<file path="src/rtl/fb_ctrl_pkg.sv">
// Shared types and constants for the framebuffer port-A fill engine and arbiter.
package fb_ctrl_pkg;

    localparam int FB_ADDR_W = 17;
    localparam int FB_DATA_W = 12;
    localparam int FB_DEPTH  = 76800;

    typedef enum logic [1:0] {
        IDLE = 2'd0,
        FILL = 2'd1,
        DONE = 2'd2
    } fill_state_e;

    typedef struct packed {
        logic [3:0] r;
        logic [3:0] g;
        logic [3:0] b;
    } rgb444_t;

endpackage

</file>
<file path="src/rtl/fb_fill_arbiter_if.sv">
// Bundle of fill-configuration, CPU and BRAM port-A signals around the fill arbiter.
interface fb_fill_arbiter_if #(
    parameter int ADDR_W = fb_ctrl_pkg::FB_ADDR_W,
    parameter int DATA_W = fb_ctrl_pkg::FB_DATA_W
);
    logic              cfg_start;
    logic [ADDR_W-1:0] cfg_base;
    logic [ADDR_W-1:0] cfg_count;
    logic [DATA_W-1:0] cfg_color;
    logic              busy;
    logic              done;
    logic              cpu_req;
    logic              cpu_wen;
    logic [ADDR_W-1:0] cpu_addr;
    logic [DATA_W-1:0] cpu_din;
    logic [DATA_W-1:0] cpu_dout;
    logic              cpu_stall;
    logic              fb_wena;
    logic [ADDR_W-1:0] fb_addra;
    logic [DATA_W-1:0] fb_dina;
    logic [DATA_W-1:0] fb_douta;

    // slave: the arbiter itself; master: the memory stage, config block and BRAM around it
    modport slave (
        input  cfg_start, cfg_base, cfg_count, cfg_color,
        input  cpu_req, cpu_wen, cpu_addr, cpu_din, fb_douta,
        output busy, done, cpu_dout, cpu_stall, fb_wena, fb_addra, fb_dina
    );

    modport master (
        output cfg_start, cfg_base, cfg_count, cfg_color,
        output cpu_req, cpu_wen, cpu_addr, cpu_din, fb_douta,
        input  busy, done, cpu_dout, cpu_stall, fb_wena, fb_addra, fb_dina
    );

endinterface

</file>
<file path="src/rtl/fb_fill_addr_gen.sv">
// Fill address generator: clamps the requested range to the framebuffer and walks it.
module fb_fill_addr_gen #(
    parameter int ADDR_W   = fb_ctrl_pkg::FB_ADDR_W,
    parameter int FB_DEPTH = fb_ctrl_pkg::FB_DEPTH
) (
    input  logic              clock,
    input  logic              reset,
    input  logic              load,
    input  logic              advance,
    input  logic [ADDR_W-1:0] cfg_base,
    input  logic [ADDR_W-1:0] cfg_count,
    output logic [ADDR_W-1:0] cur_addr,
    output logic              last,
    output logic              eff_zero
);

    localparam logic [ADDR_W-1:0] DEPTH_V = ADDR_W'(FB_DEPTH);
    localparam logic [ADDR_W-1:0] ZERO_V  = {ADDR_W{1'b0}};
    localparam logic [ADDR_W-1:0] ONE_V   = ADDR_W'(1'b1);

    logic [ADDR_W-1:0] cur_addr_r;
    logic [ADDR_W-1:0] remaining_r;
    logic [ADDR_W-1:0] avail_s;
    logic [ADDR_W-1:0] eff_s;

    // Effective length: never run past the last framebuffer word
    always_comb begin
        avail_s = ZERO_V;
        eff_s   = ZERO_V;
        if (cfg_base >= DEPTH_V) begin
            eff_s = ZERO_V;
        end else begin
            avail_s = DEPTH_V - cfg_base;
            if (cfg_count < avail_s) begin
                eff_s = cfg_count;
            end else begin
                eff_s = avail_s;
            end
        end
    end

    // Current address and words remaining
    always_ff @(posedge clock or posedge reset) begin
        if (reset) begin
            cur_addr_r  <= ZERO_V;
            remaining_r <= ZERO_V;
        end else if (load) begin
            cur_addr_r  <= cfg_base;
            remaining_r <= eff_s;
        end else if (advance) begin
            cur_addr_r  <= cur_addr_r + ONE_V;
            remaining_r <= remaining_r - ONE_V;
        end else begin
            cur_addr_r  <= cur_addr_r;
            remaining_r <= remaining_r;
        end
    end

    assign cur_addr = cur_addr_r;
    assign last     = (remaining_r == ONE_V);
    assign eff_zero = (eff_s == ZERO_V);

endmodule

</file>
<file path="src/rtl/fb_fill_arbiter.sv">
// Framebuffer port-A fill engine: CPU-priority arbitration with a bounded-starvation
// guarantee so a background colour fill always makes progress.
module fb_fill_arbiter #(
    parameter int ADDR_W     = fb_ctrl_pkg::FB_ADDR_W,
    parameter int DATA_W     = fb_ctrl_pkg::FB_DATA_W,
    parameter int FB_DEPTH   = fb_ctrl_pkg::FB_DEPTH,
    parameter int STARVE_MAX = 8
) (
    input  logic            clock,
    input  logic            reset,
    fb_fill_arbiter_if.slave bus
);
    import fb_ctrl_pkg::*;

    localparam int SW = $clog2(STARVE_MAX + 1);
    localparam logic [SW-1:0] STARVE_LIM = SW'(STARVE_MAX);
    localparam logic [SW-1:0] STARVE_ONE = SW'(1'b1);

    fill_state_e       state_r;
    logic [SW-1:0]     starve_cnt_r;
    logic [DATA_W-1:0] color_r;
    logic              busy_r;
    logic              done_r;

    logic              fill_grant_s;
    logic              load_s;
    logic              last_s;
    logic              eff_zero_s;
    logic [ADDR_W-1:0] cur_addr_s;

    fb_fill_addr_gen #(
        .ADDR_W   (ADDR_W),
        .FB_DEPTH (FB_DEPTH)
    ) u_addr_gen (
        .clock     (clock),
        .reset     (reset),
        .load      (load_s),
        .advance   (fill_grant_s),
        .cfg_base  (bus.cfg_base),
        .cfg_count (bus.cfg_count),
        .cur_addr  (cur_addr_s),
        .last      (last_s),
        .eff_zero  (eff_zero_s)
    );

    // Fill wins when the CPU is quiet or has starved it for STARVE_MAX cycles
    always_comb begin
        fill_grant_s = 1'b0;
        load_s       = 1'b0;
        if (state_r == FILL) begin
            fill_grant_s = !bus.cpu_req || (starve_cnt_r == STARVE_LIM);
        end else begin
            fill_grant_s = 1'b0;
        end
        if (state_r == IDLE) begin
            load_s = bus.cfg_start;
        end else begin
            load_s = 1'b0;
        end
    end

    // Port-A mux: CPU passthrough unless the fill owns this cycle
    always_comb begin
        bus.fb_wena   = 1'b0;
        bus.fb_addra  = bus.cpu_addr;
        bus.fb_dina   = bus.cpu_din;
        bus.cpu_stall = 1'b0;
        if (reset) begin
            bus.fb_wena   = 1'b0;
            bus.cpu_stall = 1'b0;
        end else if (fill_grant_s) begin
            bus.fb_wena   = 1'b1;
            bus.fb_addra  = cur_addr_s;
            bus.fb_dina   = color_r;
            bus.cpu_stall = bus.cpu_req;
        end else begin
            bus.fb_wena   = bus.cpu_req & bus.cpu_wen;
            bus.cpu_stall = 1'b0;
        end
    end

    // Control FSM with starvation counter and registered status outputs
    always_ff @(posedge clock or posedge reset) begin
        if (reset) begin
            state_r      <= IDLE;
            starve_cnt_r <= {SW{1'b0}};
            color_r      <= {DATA_W{1'b0}};
            busy_r       <= 1'b0;
            done_r       <= 1'b0;
        end else begin
            case (state_r)
                IDLE: begin
                    starve_cnt_r <= {SW{1'b0}};
                    if (bus.cfg_start) begin
                        color_r <= bus.cfg_color;
                        busy_r  <= 1'b1;
                        if (eff_zero_s) begin
                            state_r <= DONE;
                            done_r  <= 1'b1;
                        end else begin
                            state_r <= FILL;
                            done_r  <= 1'b0;
                        end
                    end else begin
                        busy_r <= 1'b0;
                        done_r <= 1'b0;
                    end
                end
                FILL: begin
                    if (fill_grant_s) begin
                        starve_cnt_r <= {SW{1'b0}};
                        if (last_s) begin
                            state_r <= DONE;
                            done_r  <= 1'b1;
                        end else begin
                            state_r <= FILL;
                        end
                    end else if (bus.cpu_req && (starve_cnt_r != STARVE_LIM)) begin
                        starve_cnt_r <= starve_cnt_r + STARVE_ONE;
                    end else begin
                        starve_cnt_r <= starve_cnt_r;
                    end
                end
                DONE: begin
                    state_r <= IDLE;
                    busy_r  <= 1'b0;
                    done_r  <= 1'b0;
                end
                default: begin
                    state_r      <= IDLE;
                    starve_cnt_r <= {SW{1'b0}};
                    busy_r       <= 1'b0;
                    done_r       <= 1'b0;
                end
            endcase
        end
    end

    assign bus.busy     = busy_r;
    assign bus.done     = done_r;
    assign bus.cpu_dout = bus.fb_douta;

endmodule

</file>
<file path="src/flat_wrapper.sv">
// flat-port wrapper written by rule: the top's interface ports become plain ports
module fb_fill_arbiter_flat import fb_ctrl_pkg::*;
#(
    parameter int ADDR_W     = fb_ctrl_pkg::FB_ADDR_W,
    parameter int DATA_W     = fb_ctrl_pkg::FB_DATA_W,
    parameter int FB_DEPTH   = fb_ctrl_pkg::FB_DEPTH,
    parameter int STARVE_MAX = 8
)
  (clock, reset, bus_cfg_start, bus_cfg_base, bus_cfg_count, bus_cfg_color, bus_cpu_req, bus_cpu_wen, bus_cpu_addr, bus_cpu_din, bus_fb_douta, bus_busy, bus_done, bus_cpu_dout, bus_cpu_stall, bus_fb_wena, bus_fb_addra, bus_fb_dina);
  fb_fill_arbiter_if #(.ADDR_W(ADDR_W), .DATA_W(DATA_W)) bus_i ();
  input  logic clock;
  input  logic reset;
  input wire logic [$bits(bus_i.cfg_start)-1:0] bus_cfg_start;
  input wire logic [$bits(bus_i.cfg_base)-1:0] bus_cfg_base;
  input wire logic [$bits(bus_i.cfg_count)-1:0] bus_cfg_count;
  input wire logic [$bits(bus_i.cfg_color)-1:0] bus_cfg_color;
  input wire logic [$bits(bus_i.cpu_req)-1:0] bus_cpu_req;
  input wire logic [$bits(bus_i.cpu_wen)-1:0] bus_cpu_wen;
  input wire logic [$bits(bus_i.cpu_addr)-1:0] bus_cpu_addr;
  input wire logic [$bits(bus_i.cpu_din)-1:0] bus_cpu_din;
  input wire logic [$bits(bus_i.fb_douta)-1:0] bus_fb_douta;
  output wire logic [$bits(bus_i.busy)-1:0] bus_busy;
  output wire logic [$bits(bus_i.done)-1:0] bus_done;
  output wire logic [$bits(bus_i.cpu_dout)-1:0] bus_cpu_dout;
  output wire logic [$bits(bus_i.cpu_stall)-1:0] bus_cpu_stall;
  output wire logic [$bits(bus_i.fb_wena)-1:0] bus_fb_wena;
  output wire logic [$bits(bus_i.fb_addra)-1:0] bus_fb_addra;
  output wire logic [$bits(bus_i.fb_dina)-1:0] bus_fb_dina;
  assign bus_i.cfg_start = bus_cfg_start;
  assign bus_i.cfg_base = bus_cfg_base;
  assign bus_i.cfg_count = bus_cfg_count;
  assign bus_i.cfg_color = bus_cfg_color;
  assign bus_i.cpu_req = bus_cpu_req;
  assign bus_i.cpu_wen = bus_cpu_wen;
  assign bus_i.cpu_addr = bus_cpu_addr;
  assign bus_i.cpu_din = bus_cpu_din;
  assign bus_i.fb_douta = bus_fb_douta;
  assign bus_busy = bus_i.busy;
  assign bus_done = bus_i.done;
  assign bus_cpu_dout = bus_i.cpu_dout;
  assign bus_cpu_stall = bus_i.cpu_stall;
  assign bus_fb_wena = bus_i.fb_wena;
  assign bus_fb_addra = bus_i.fb_addra;
  assign bus_fb_dina = bus_i.fb_dina;
  fb_fill_arbiter #(.ADDR_W(ADDR_W), .DATA_W(DATA_W), .FB_DEPTH(FB_DEPTH), .STARVE_MAX(STARVE_MAX)) u_core (.clock(clock), .reset(reset), .bus(bus_i));
endmodule
</file>
<file path="config.mk">
export PLATFORM = ihp-sg13g2
export DESIGN_NAME = fb_fill_arbiter_flat
export DESIGN_NICKNAME = d
export VERILOG_FILES = /design/src/rtl/fb_ctrl_pkg.sv /design/src/rtl/fb_fill_arbiter_if.sv /design/src/rtl/fb_fill_addr_gen.sv /design/src/rtl/fb_fill_arbiter.sv /design/src/flat_wrapper.sv
export SDC_FILE = /design/constraint.sdc
export NUM_CORES = 1
export LEC_CHECK = 0
export BUFFER_PORTS_ARGS = -buffer_cell sg13g2_buf_2
export CORE_MARGIN = 35
export CORE_UTILIZATION = 45
export DETAILED_ROUTE_END_ITERATION = 6
export MAX_ROUTING_LAYER = Metal4
export PLACE_DENSITY = 0.82
export SYNTH_ARGS = -nofsm -noshare
export SYNTH_HDL_FRONTEND = slang
export SYNTH_SLANG_ARGS = --single-unit
</file>
<file path="constraint.sdc">
create_clock -name clock -period 2.2 [get_ports clock]
set_input_delay 0.11 -clock clock [delete_from_list [all_inputs] [get_ports clock]]
set_output_delay 0.11 -clock clock [all_outputs]
set_load 0.02 [all_outputs]
</file>
==> flow_metrics.py, run 1 <==
metrics = {
    "final_layout": {
        "register_area_um2": 2650,
        "final_util_pct": 52.2,
        "multiInputGateArea_um2": 4600,
        "drive_gt1_share_pct": 18.7,
        "fillers": 983,
        "nets": 767,
        "n_antenna_cell": 0,
        "syn2layout_area_growth_pct": 11.8,
        "finalNonFillerCells": 675,
    },
    "synth": {
        "ys_ff_latch": 54,
        "synth_top_area_share_pct": 33.3,
        "ys_top_cells_by_area": "dfrbpq_1 33%, mux2_1 13%, o21ai_1 5.8%",
        "synth_area_per_cell_um2": 14.1,
        "synth_comb_area_leader": "simple AND/OR/NAND/NOR gates",
        "synth_nets": 656,
        "yosys.area.top_type": "dfrbpq_1",
        "yosys.area_share.simple_pct": 23.9,
        "ys_types": 31,
        "synthesis.area_um2": 7950,
        "netlist_instances": 564,
        "synth_compound_area_share_pct": 17.7,
        "yosys_most_used_dff": "dfrbpq_1",
        "synth_common_cells": "58 x mux2_1, 54 x dfrbpq_1, 51 x nand2_1, 51 x o21ai_1, 43 x buf_1",
        "synth_most_common_cell": "mux2_1",
        "synth_warnings": 1,
        "synth-seq-area-share_pct": 33.3,
        "muxShareOfSynthArea_pct": 13.2,
        "synth_xor_area_share_pct": 3.10,
    },
    "route": {
        "antenna_left": 0,
        "drt_pass1_iterations": 4,
        "drt_iter0_drc": 295,
        "drc": 0,
        "via_per_inst": 6.75,
        "finalWirelength_um": 20800,
        "wl_per_cell_um": 30.9,
        "num_vias": 4557,
    },
    "place": {
        "gp_congestion": 0.770,
        "port_buffers": 112,
        "dp_cells": 664,
        "dpl.hpwl_um": 17700,
        "post-place-ws_ns": 0.0212,
    },
    "worst_setup_path": {
        "timing.rr.end": "u_core.u_addr_gen.remaining_r[11]",
        "worstRegToRegCells": 10,
        "startpoint": "bus_cfg_base[0]",
        "required_ns": 2.33,
        "cp.arrival_ns": 2.11,
        "cp_slowest_cell": "or3_1",
        "r2r_slack_ns": 0.40,
        "critPathKind": "input pin to flop",
        "cp-end-kind": "flop",
        "crit_fanout": 7,
        "crit_chain": "buf_2 > buf_1 > or3_1 > nor4_1 > a21o_1 > a21oi_1 > a221oi_1 > o21ai_1 > a22oi_1 > buf_1 > mux2_1 > a221oi_1 > inv_1",
        "crit_end": "u_core.u_addr_gen.remaining_r[13]",
        "start_kind": "input pin",
        "r2r_start": "u_core.starve_cnt_r[3]",
        "critPathMaxStageDelay_ns": 0.25,
    },
    "clock_network": {
        "postCtsSetupBuffers": 0,
        "cts_tree": "built",
        "htreeDepth": 3,
        "postCtsHoldBufs": 0,
        "clock-sinks": 54,
        "cts_resized": 0,
        "cts.clk_slew.worst_paths_ns": 0.05,
        "clk_latency_ns": 0.24,
        "cts_buffers": 9,
        "cts_max_path_buffers": 2,
        "root_buffer": "buf_4",
    },
    "global_route": {
        "grt_antenna_before_repair": 0,
        "grt_max_degree": 9,
        "grt_remaining_overflow": 0,
        "grt_pass1_vias": 4393,
        "grt_pass1_wl_um": 31100,
        "grt_use_total_pct": 8.88,
    },
    "floorplanning": {
        "tapCellCount": 0,
        "core_area_um2": 17000,
        "dieArea_um2": 41200,
        "core.rowCount": 34,
        "start_util_pct": 46.7,
        "die_w_um": 203,
        "io_pins": 137,
        "die_y_um": 203,
    },
    "status": {
        "status": "finished clean",
    },
    "timing": {
        "relSlewSlack_pct": 83.7,
        "rsz0062_at_grt": "false",
        "achievable-frequency_mhz": 503,
        "drv_fanout": 0,
        "worst_pin_slew_ns": 0.408,
        "fin_ws_ns": 0.213,
        "period_share_pct": 90.3,
        "fin_setup_tns_ns": 0,
        "hold_viol": 0,
        "setup_viol": 0,
        "report.final.slew_viol_count": 0,
        "clock_skew_ns": 0.00572,
        "min_period_ns": 1.99,
    },
    "run": {
        "maxCapViolCount": 0,
    },
    "power": {
        "p_leak_nw": 554,
        "power_w": 0.00370,
        "ir_worst_vdd_v": 0.00523,
        "power_density_nw_per_um2": 416,
    },
    "min_path": {
        "min_from": "bus_cpu_req",
        "hold_path.class": "input pin to flop",
    },
}
==> per-stage QoR <==
step	cell area, um^2	hold WS [ns]
finish	8890	0.0624
global route	8890	0.0529
floorplan	7950	0.207
global placement	8750	0.220
detailed placement	8750	0.220
CTS	8890	0.0539
==> per-layer routing <==
layer   vias to the layer above  wire, um  GRT usage [%]
Metal1                     2234         -              -
Metal2                     2133      9780           14.9
Metal3                      190     10200           11.1
Metal4                        0       879         0.0104
Metal5                        -         0              -
==> power by group <==
part,total (W),switching (W),internal (W)
logic,0.00119,0.000626,0.000569
clock network,0.000367,0.000213,0.000154
registers,0.00214,0.000240,0.00190
==> sequential cells by signal (all words and copies together), names as in the netlist <==
signal	count
u_core.u_addr_gen.cur_addr	17
u_core.u_addr_gen.remaining_r	17
u_core.color_r	12
u_core.starve_cnt_r	4
u_core.state_r	2
u_core.bus.busy	1
u_core.bus.done	1
==> logic make-up after synthesis <==
logic type	count (synthesis)
AOI/OAI and AO/OA	136
xor gates and xnor gates	17
buffers and inverters	86
DFF	54
muxes	58
and+or+nand+nor	213
==> area by class of cell <==
type                    instances  area share (%)
multi-input cells             424            51.8
repair buffers                156            15.0
flip-flops and latches         54            29.7
inverters                      30            1.84
clock inverters                 2           0.122
clock buffers                   9            1.47
==> cells in the final DEF, fill, tap and decap left out <==
master / instances
or3_1: 3
a22oi_1: 13
nand2_1: 51
nor3_2: 1
mux2_1: 58
nand4_1: 6
and4_1: 2
o21ai_1: 51
xor2_1: 4
nand3b_1: 4
a21o_1: 22
buf_1: 43
a221oi_1: 13
nor3_1: 15
or2_1: 13
nand3_1: 35
nand2b_1: 13
or4_1: 4
and2_1: 8
dfrbpq_1: 54
nor2b_1: 12
buf_2: 113
xnor2_1: 13
nor2_1: 34
nor2_2: 1
nor4_2: 2
a21oi_1: 37
buf_4: 9
nor4_1: 9
inv_1: 32
==> critical path, delay by kind of cell <==
kind,cells,cell delay (ns)
AND/OR/NAND/NOR,2,0.48
AO/OA/AOI/OAI,6,0.86
buffers and inverters,4,0.46
multiplexers,1,0.20
==> worst min path at each step <==
| stage | depth (start not counted) | to |
|---|---|---|
| after floorplan | 2 | u_core.starve_cnt_r[1] |
| after global placement | 0 | bus_cpu_dout[0] |
| after detailed placement | 0 | bus_cpu_dout[0] |
| after CTS | 3 | u_core.starve_cnt_r[1] |
| after global routing | 2 | u_core.color_r[7] |
| final | 3 | u_core.starve_cnt_r[1] |
No activity file was read; power rests on OpenSTA's default activity.
==> inputs of run 2 (changes only) <==
Clock period 2.2 ns to 2.3 ns, I/O delays scaled along.
==> flow_metrics.py, run 2 (synthesis gave the netlist of run 1 again) <==
metrics = {
    "route": {
        "drc": 0,
        "drt_pass1_iterations": 4,
        "num_vias": 4504,
        "finalWirelength_um": 20700,
        "drt_iter0_drc": 363,
        "via_per_inst": 6.67,
        "wl_per_cell_um": 30.7,
        "antenna_left": 0,
    },
    "global_route": {
        "grt_antenna_before_repair": 0,
        "grt_pass1_wl_um": 30500,
        "grt_use_total_pct": 8.73,
        "grt_max_degree": 9,
        "grt_pass1_vias": 4339,
        "grt_remaining_overflow": 0,
    },
    "final_layout": {
        "syn2layout_area_growth_pct": 11.9,
        "final_cell_mix": "113 x buf_2, 58 x mux2_1, 54 x dfrbpq_1",
        "layout_commonest_cell": "buf_2",
        "drive_gt1_share_pct": 18.8,
        "n_antenna_cell": 0,
        "final_util_pct": 52.3,
        "fillers": 995,
        "nets": 767,
    },
    "timing": {
        "fin_setup_tns_ns": 0,
        "period_share_pct": 88.0,
        "fin_ws_ns": 0.277,
        "achievable-frequency_mhz": 494,
        "min_period_ns": 2.02,
        "setup_viol": 0,
        "relSlewSlack_pct": 82.0,
        "clock_skew_ns": 0.0107,
        "worst_pin_slew_ns": 0.452,
        "hold_viol": 0,
        "drv_fanout": 0,
        "report.final.slew_viol_count": 0,
        "rsz0062_at_grt": "false",
    },
    "power": {
        "swShare_pct": 29.1,
        "comb_power_share_pct": 32.4,
        "p_leak_nw": 550,
        "pwr-share-seq_pct": 57.7,
        "p_int_w": 0.00251,
        "pwr-share-clk_pct": 9.9,
        "p_switching_w": 0.00103,
        "ir_worst_vdd_v": 0.00999,
        "power_density_nw_per_um2": 398,
    },
    "min_path": {
        "hold_path.class": "input pin to flop",
    },
    "place": {
        "post-place-ws_ns": 0.0856,
        "dpl.hpwl_um": 17600,
        "port_buffers": 112,
        "gp_congestion": 0.778,
    },
    "worst_setup_path": {
        "worstRegToRegCells": 10,
        "crit_fanout": 7,
        "r2r_start": "u_core.starve_cnt_r[3]",
        "cp-end-kind": "flop",
        "crit_end": "u_core.u_addr_gen.remaining_r[5]",
        "critPathKind": "input pin to flop",
        "timing.rr.end": "u_core.u_addr_gen.remaining_r[12]",
        "required_ns": 2.42,
        "r2r_slack_ns": 0.42,
        "startpoint": "bus_cfg_base[2]",
        "cp.arrival_ns": 2.14,
        "start_kind": "input pin",
    },
    "clock_network": {
        "postCtsHoldBufs": 0,
        "cts_buffers": 9,
        "postCtsSetupBuffers": 0,
        "root_buffer": "buf_4",
        "cts_resized": 0,
        "htreeDepth": 3,
        "clock-sinks": 54,
        "cts_max_path_buffers": 2,
        "cts_tree": "built",
        "clk_latency_ns": 0.24,
        "cts.clk_slew.worst_paths_ns": 0.06,
    },
    "floorplanning": {
        "tapCellCount": 0,
        "die_w_um": 203,
        "die_y_um": 203,
        "io_pins": 137,
        "core_area_um2": 17000,
        "core.rowCount": 34,
        "dieArea_um2": 41200,
        "start_util_pct": 46.7,
    },
    "run": {
        "maxCapViolCount": 0,
    },
    "status": {
        "status": "finished clean",
    },
}
[run 2: routing by layer]
| layer | GRT usage (%) | routed length, um |
|---|---|---|
| Metal5 | - | 0 |
| Metal4 | 0.104 | 702 |
| Metal3 | 11.1 | 10200 |
| Metal2 | 14.4 | 9800 |
[run 2: layout make-up]
class                   count  area (um^2)  area share, %
inverters                  30          163           1.83
flip-flops and latches     54         2650           29.7
clock inverters             2         10.9          0.122
multi-input cells         424         4600           51.7
clock buffers               9          131           1.47
repair buffers            156         1340           15.1
[run 2: how the worst min path moves through the flow]
stage	startpoint	to	slack [ns]	cells after the start
after floorplan	bus_cpu_req	u_core.starve_cnt_r[1]	0.21	2
after global placement	bus_fb_douta[0]	bus_cpu_dout[0]	0.23	0
after detailed placement	bus_fb_douta[0]	bus_cpu_dout[0]	0.23	0
after CTS	bus_cpu_req	u_core.starve_cnt_r[1]	0.07	3
after global routing	bus_cpu_req	u_core.starve_cnt_r[1]	0.06	3
final	bus_cfg_base[2]	u_core.u_addr_gen.cur_addr[2]	0.08	2
[run 2: stage by stage]
| stage | instances | total power, W | hold WS [ns] | area [um^2] |
|---|---|---|---|---|
| global placement | 664 | 0.00313 | 0.230 | 8760 |
| detailed placement | 664 | 0.00319 | 0.230 | 8760 |
| global route | 675 | 0.00372 | 0.0580 | 8900 |
| CTS | 675 | 0.00354 | 0.0650 | 8900 |
| floorplan | 564 | 0.00284 | 0.212 | 7950 |
| finish | 675 | 0.00354 | 0.0775 | 8900 |
[run 2: power by group through the flow]
| stage | Clock [W] | Combinational, W | Sequential [W] |
|---|---|---|---|
| after floorplan | 0 | 0.000863 | 0.00198 |
| after global placement | 0 | 0.00109 | 0.00204 |
| after detailed placement | 0 | 0.00113 | 0.00206 |
| after CTS | 0.000359 | 0.00114 | 0.00204 |
| after global routing | 0.000387 | 0.00125 | 0.00208 |
| final | 0.000351 | 0.00115 | 0.00204 |
[run 2: worst max-delay path, stage by stage]
cell and delay [ns]:
buf_2 0.07, buf_1 0.14, nor3_1 0.39, a21oi_1 0.16, o21ai_1 0.11, a21oi_1 0.08
a221oi_1 0.17, o21ai_1 0.15, a22oi_1 0.15, buf_1 0.17, buf_2 0.16, mux2_1 0.18
nand2_1 0.04, nand3_1 0.07
==> inputs of run 3 (changes only) <==
Settings changed: ABC_AREA set to 1, PLACE_DENSITY 0.82 to 0.83.
==> flow_metrics.py, run 3 <==
metrics = {
    "route": {
        "drt_pass1_iterations": 4,
        "antenna_left": 0,
        "wl_per_cell_um": 25.0,
        "num_vias": 4406,
        "via_per_inst": 5.76,
        "finalWirelength_um": 19100,
        "drc": 0,
        "drt_iter0_drc": 222,
    },
    "power": {
        "p_switching_w": 0.00122,
        "power_w": 0.00375,
        "power_density_nw_per_um2": 416,
        "p_int_w": 0.00253,
        "comb_power_share_pct": 37.6,
        "ir_worst_vdd_v": 0.00770,
        "p_leak_nw": 440,
        "pwr-share-seq_pct": 53.2,
        "pwr-share-clk_pct": 9.1,
        "swShare_pct": 32.5,
    },
    "clock_network": {
        "cts_buffers": 9,
        "clock-sinks": 54,
        "cts_max_path_buffers": 2,
        "clk_latency_ns": 0.24,
        "cts.clk_slew.worst_paths_ns": 0.05,
        "postCtsHoldBufs": 0,
        "htreeDepth": 3,
        "cts_tree": "built",
        "root_buffer": "buf_4",
    },
    "worst_setup_path": {
        "cp.arrival_ns": 2.42,
        "r2r_slack_ns": 0.12,
        "startpoint": "bus_cfg_base[0]",
        "required_ns": 2.41,
        "timing.rr.end": "u_core.u_addr_gen.cur_addr[16]",
        "critPathMaxStageDelay_ns": 0.15,
        "cp-end-kind": "flop",
        "critPathKind": "input pin to flop",
        "r2r_start": "u_core.u_addr_gen.cur_addr[0]",
        "crit_end": "u_core.bus.done",
        "worstRegToRegCells": 19,
        "crit_fanout": 8,
        "cpMostUsedCell": "nand2_2",
        "cp_slowest_cell": "nor3_2",
        "start_kind": "input pin",
    },
    "place": {
        "port_buffers": 112,
        "dpl.hpwl_um": 15900,
        "post-place-ws_ns": -0.180,
        "gp_congestion": 0.722,
    },
    "synth": {
        "synth_warnings": 1,
        "synth_common_cells": "103 x nand2_1, 82 x inv_1, 67 x nor2_1, 54 x dfrbpq_1, 54 x o21ai_1",
        "synth_most_common_cell": "nand2_1",
        "synth_area_per_cell_um2": 12.3,
        "yosys_most_used_dff": "dfrbpq_1",
        "synth_top_area_share_pct": 36.8,
        "ys_top_cells_by_area": "dfrbpq_1 37%, nand2_1 10%, o21ai_1 6.8%",
        "ys_ff_latch": 54,
        "synth_nets": 677,
        "synth-seq-area-share_pct": 36.8,
        "synthesis.area_um2": 7200,
        "netlist_instances": 585,
        "ys_types": 31,
        "yosys.area.top_type": "dfrbpq_1",
    },
    "timing": {
        "fin_ws_ns": -0.00940,
        "period_share_pct": 100,
        "relSlewSlack_pct": 83.4,
        "clock_skew_ns": 0.00701,
        "rsz0062_at_grt": "true",
        "min_period_ns": 2.31,
        "worst_pin_slew_ns": 0.417,
        "drv_fanout": 0,
        "fin_setup_tns_ns": -0.0129,
        "setup_viol": 2,
        "report.final.slew_viol_count": 0,
        "achievable-frequency_mhz": 433,
        "hold_viol": 0,
    },
    "global_route": {
        "grt_remaining_overflow": 0,
        "grt_antenna_before_repair": 0,
        "grt_pass1_wl_um": 27500,
        "grt_pass1_vias": 4139,
        "grt_use_total_pct": 8.45,
        "grt_max_degree": 9,
    },
    "floorplanning": {
        "start_util_pct": 47.1,
        "die_y_um": 196,
        "die_w_um": 196,
        "io_pins": 137,
        "tapCellCount": 0,
        "core.rowCount": 32,
        "core_area_um2": 15300,
        "dieArea_um2": 38600,
    },
    "status": {
        "status": "finished, violations left",
        "violations": "setup timing",
    },
    "run": {
        "maxCapViolCount": 0,
    },
    "final_layout": {
        "final_cell_mix": "113 x buf_2, 89 x nand2_1, 84 x buf_1",
        "nets": 857,
        "n_antenna_cell": 0,
        "layout_commonest_cell": "buf_2",
        "drive_gt1_share_pct": 23.7,
        "syn2layout_area_growth_pct": 25.1,
        "fillers": 851,
    },
    "min_path": {
        "hold_path.class": "input pin to flop",
    },
}
## run 3: repair_timing
action | 4_1_cts | 5_1_grt
gates resized for setup | 1 | 41
setup buffers | 0 | 21
setup endpoints to repair | 1 | 8
pin swaps | 0 | 27
## run 3: power by group through the flow
stage | clock, W | combinational (W) | sequential, W
after detailed placement | 0 | 0.00134 | 0.00201
after CTS | 0.000352 | 0.00135 | 0.00199
after global placement | 0 | 0.00127 | 0.00199
final | 0.000343 | 0.00141 | 0.00200
after floorplan | 0 | 0.000929 | 0.00197
after global routing | 0.000387 | 0.00157 | 0.00202
## run 3: worst min-delay path by stage
stage | from | end | slack [ns] | cells after the start
2_1_floorplan | bus_cfg_base[0] | u_core.u_addr_gen.cur_addr[0] | 0.22 | 2
3_3_place_gp | bus_fb_douta[2] | bus_cpu_dout[2] | 0.23 | 0
3_5_place_dp | bus_fb_douta[2] | bus_cpu_dout[2] | 0.23 | 0
4_1_cts | bus_cfg_color[10] | u_core.color_r[10] | 0.03 | 3
5_1_grt | bus_cfg_color[1] | u_core.color_r[1] | 0.03 | 3
6_report | bus_cfg_color[10] | u_core.color_r[10] | 0.05 | 3
## run 3: cells by family after synthesis
logic type,Yosys count,share of synthesized area [%]
xor+xnor,31,6.25
mux,6,1.51
compound gates,125,17.1
buf+inv,117,10.0
simple gates,252,28.3
flops,54,36.8
## run 3: critical path: cells and delay by family
family / cells / cell delay, ns
and+or+nand+nor: 22 / 1.61
buffers and inverters: 6 / 0.54
AOI/OAI and AO/OA: 2 / 0.16
## run 3: per-stage QoR
stage,utilization [%],cells,cell area [um^2],hold slack (ns)
2_1_floorplan,-,585,7200,0.223
3_3_place_gp,55.6,733,8480,0.230
3_5_place_dp,55.6,733,8480,0.230
4_1_cts,56.5,744,8630,0.0344
5_1_grt,58.9,765,9000,0.0261
6_report,58.9,765,9000,0.0514
## run 3: cell type report
class | instances | area (um^2) | area share (%)
multi-input combinational | 414 | 3980 | 44.2
sequential | 54 | 2650 | 29.4
timing repair buffer | 203 | 1780 | 19.8
inverter | 83 | 459 | 5.10
clock buffer | 9 | 131 | 1.45
clock inverter | 2 | 10.9 | 0.121
## run 3: layer usage
layer   vias up  routed length, um  track usage (%)
Metal5        -                  0                -
Metal4        0                964            0.111
Metal1     2291                  -                -
Metal2     1934               9680             14.5
Metal3      181               8450             10.3
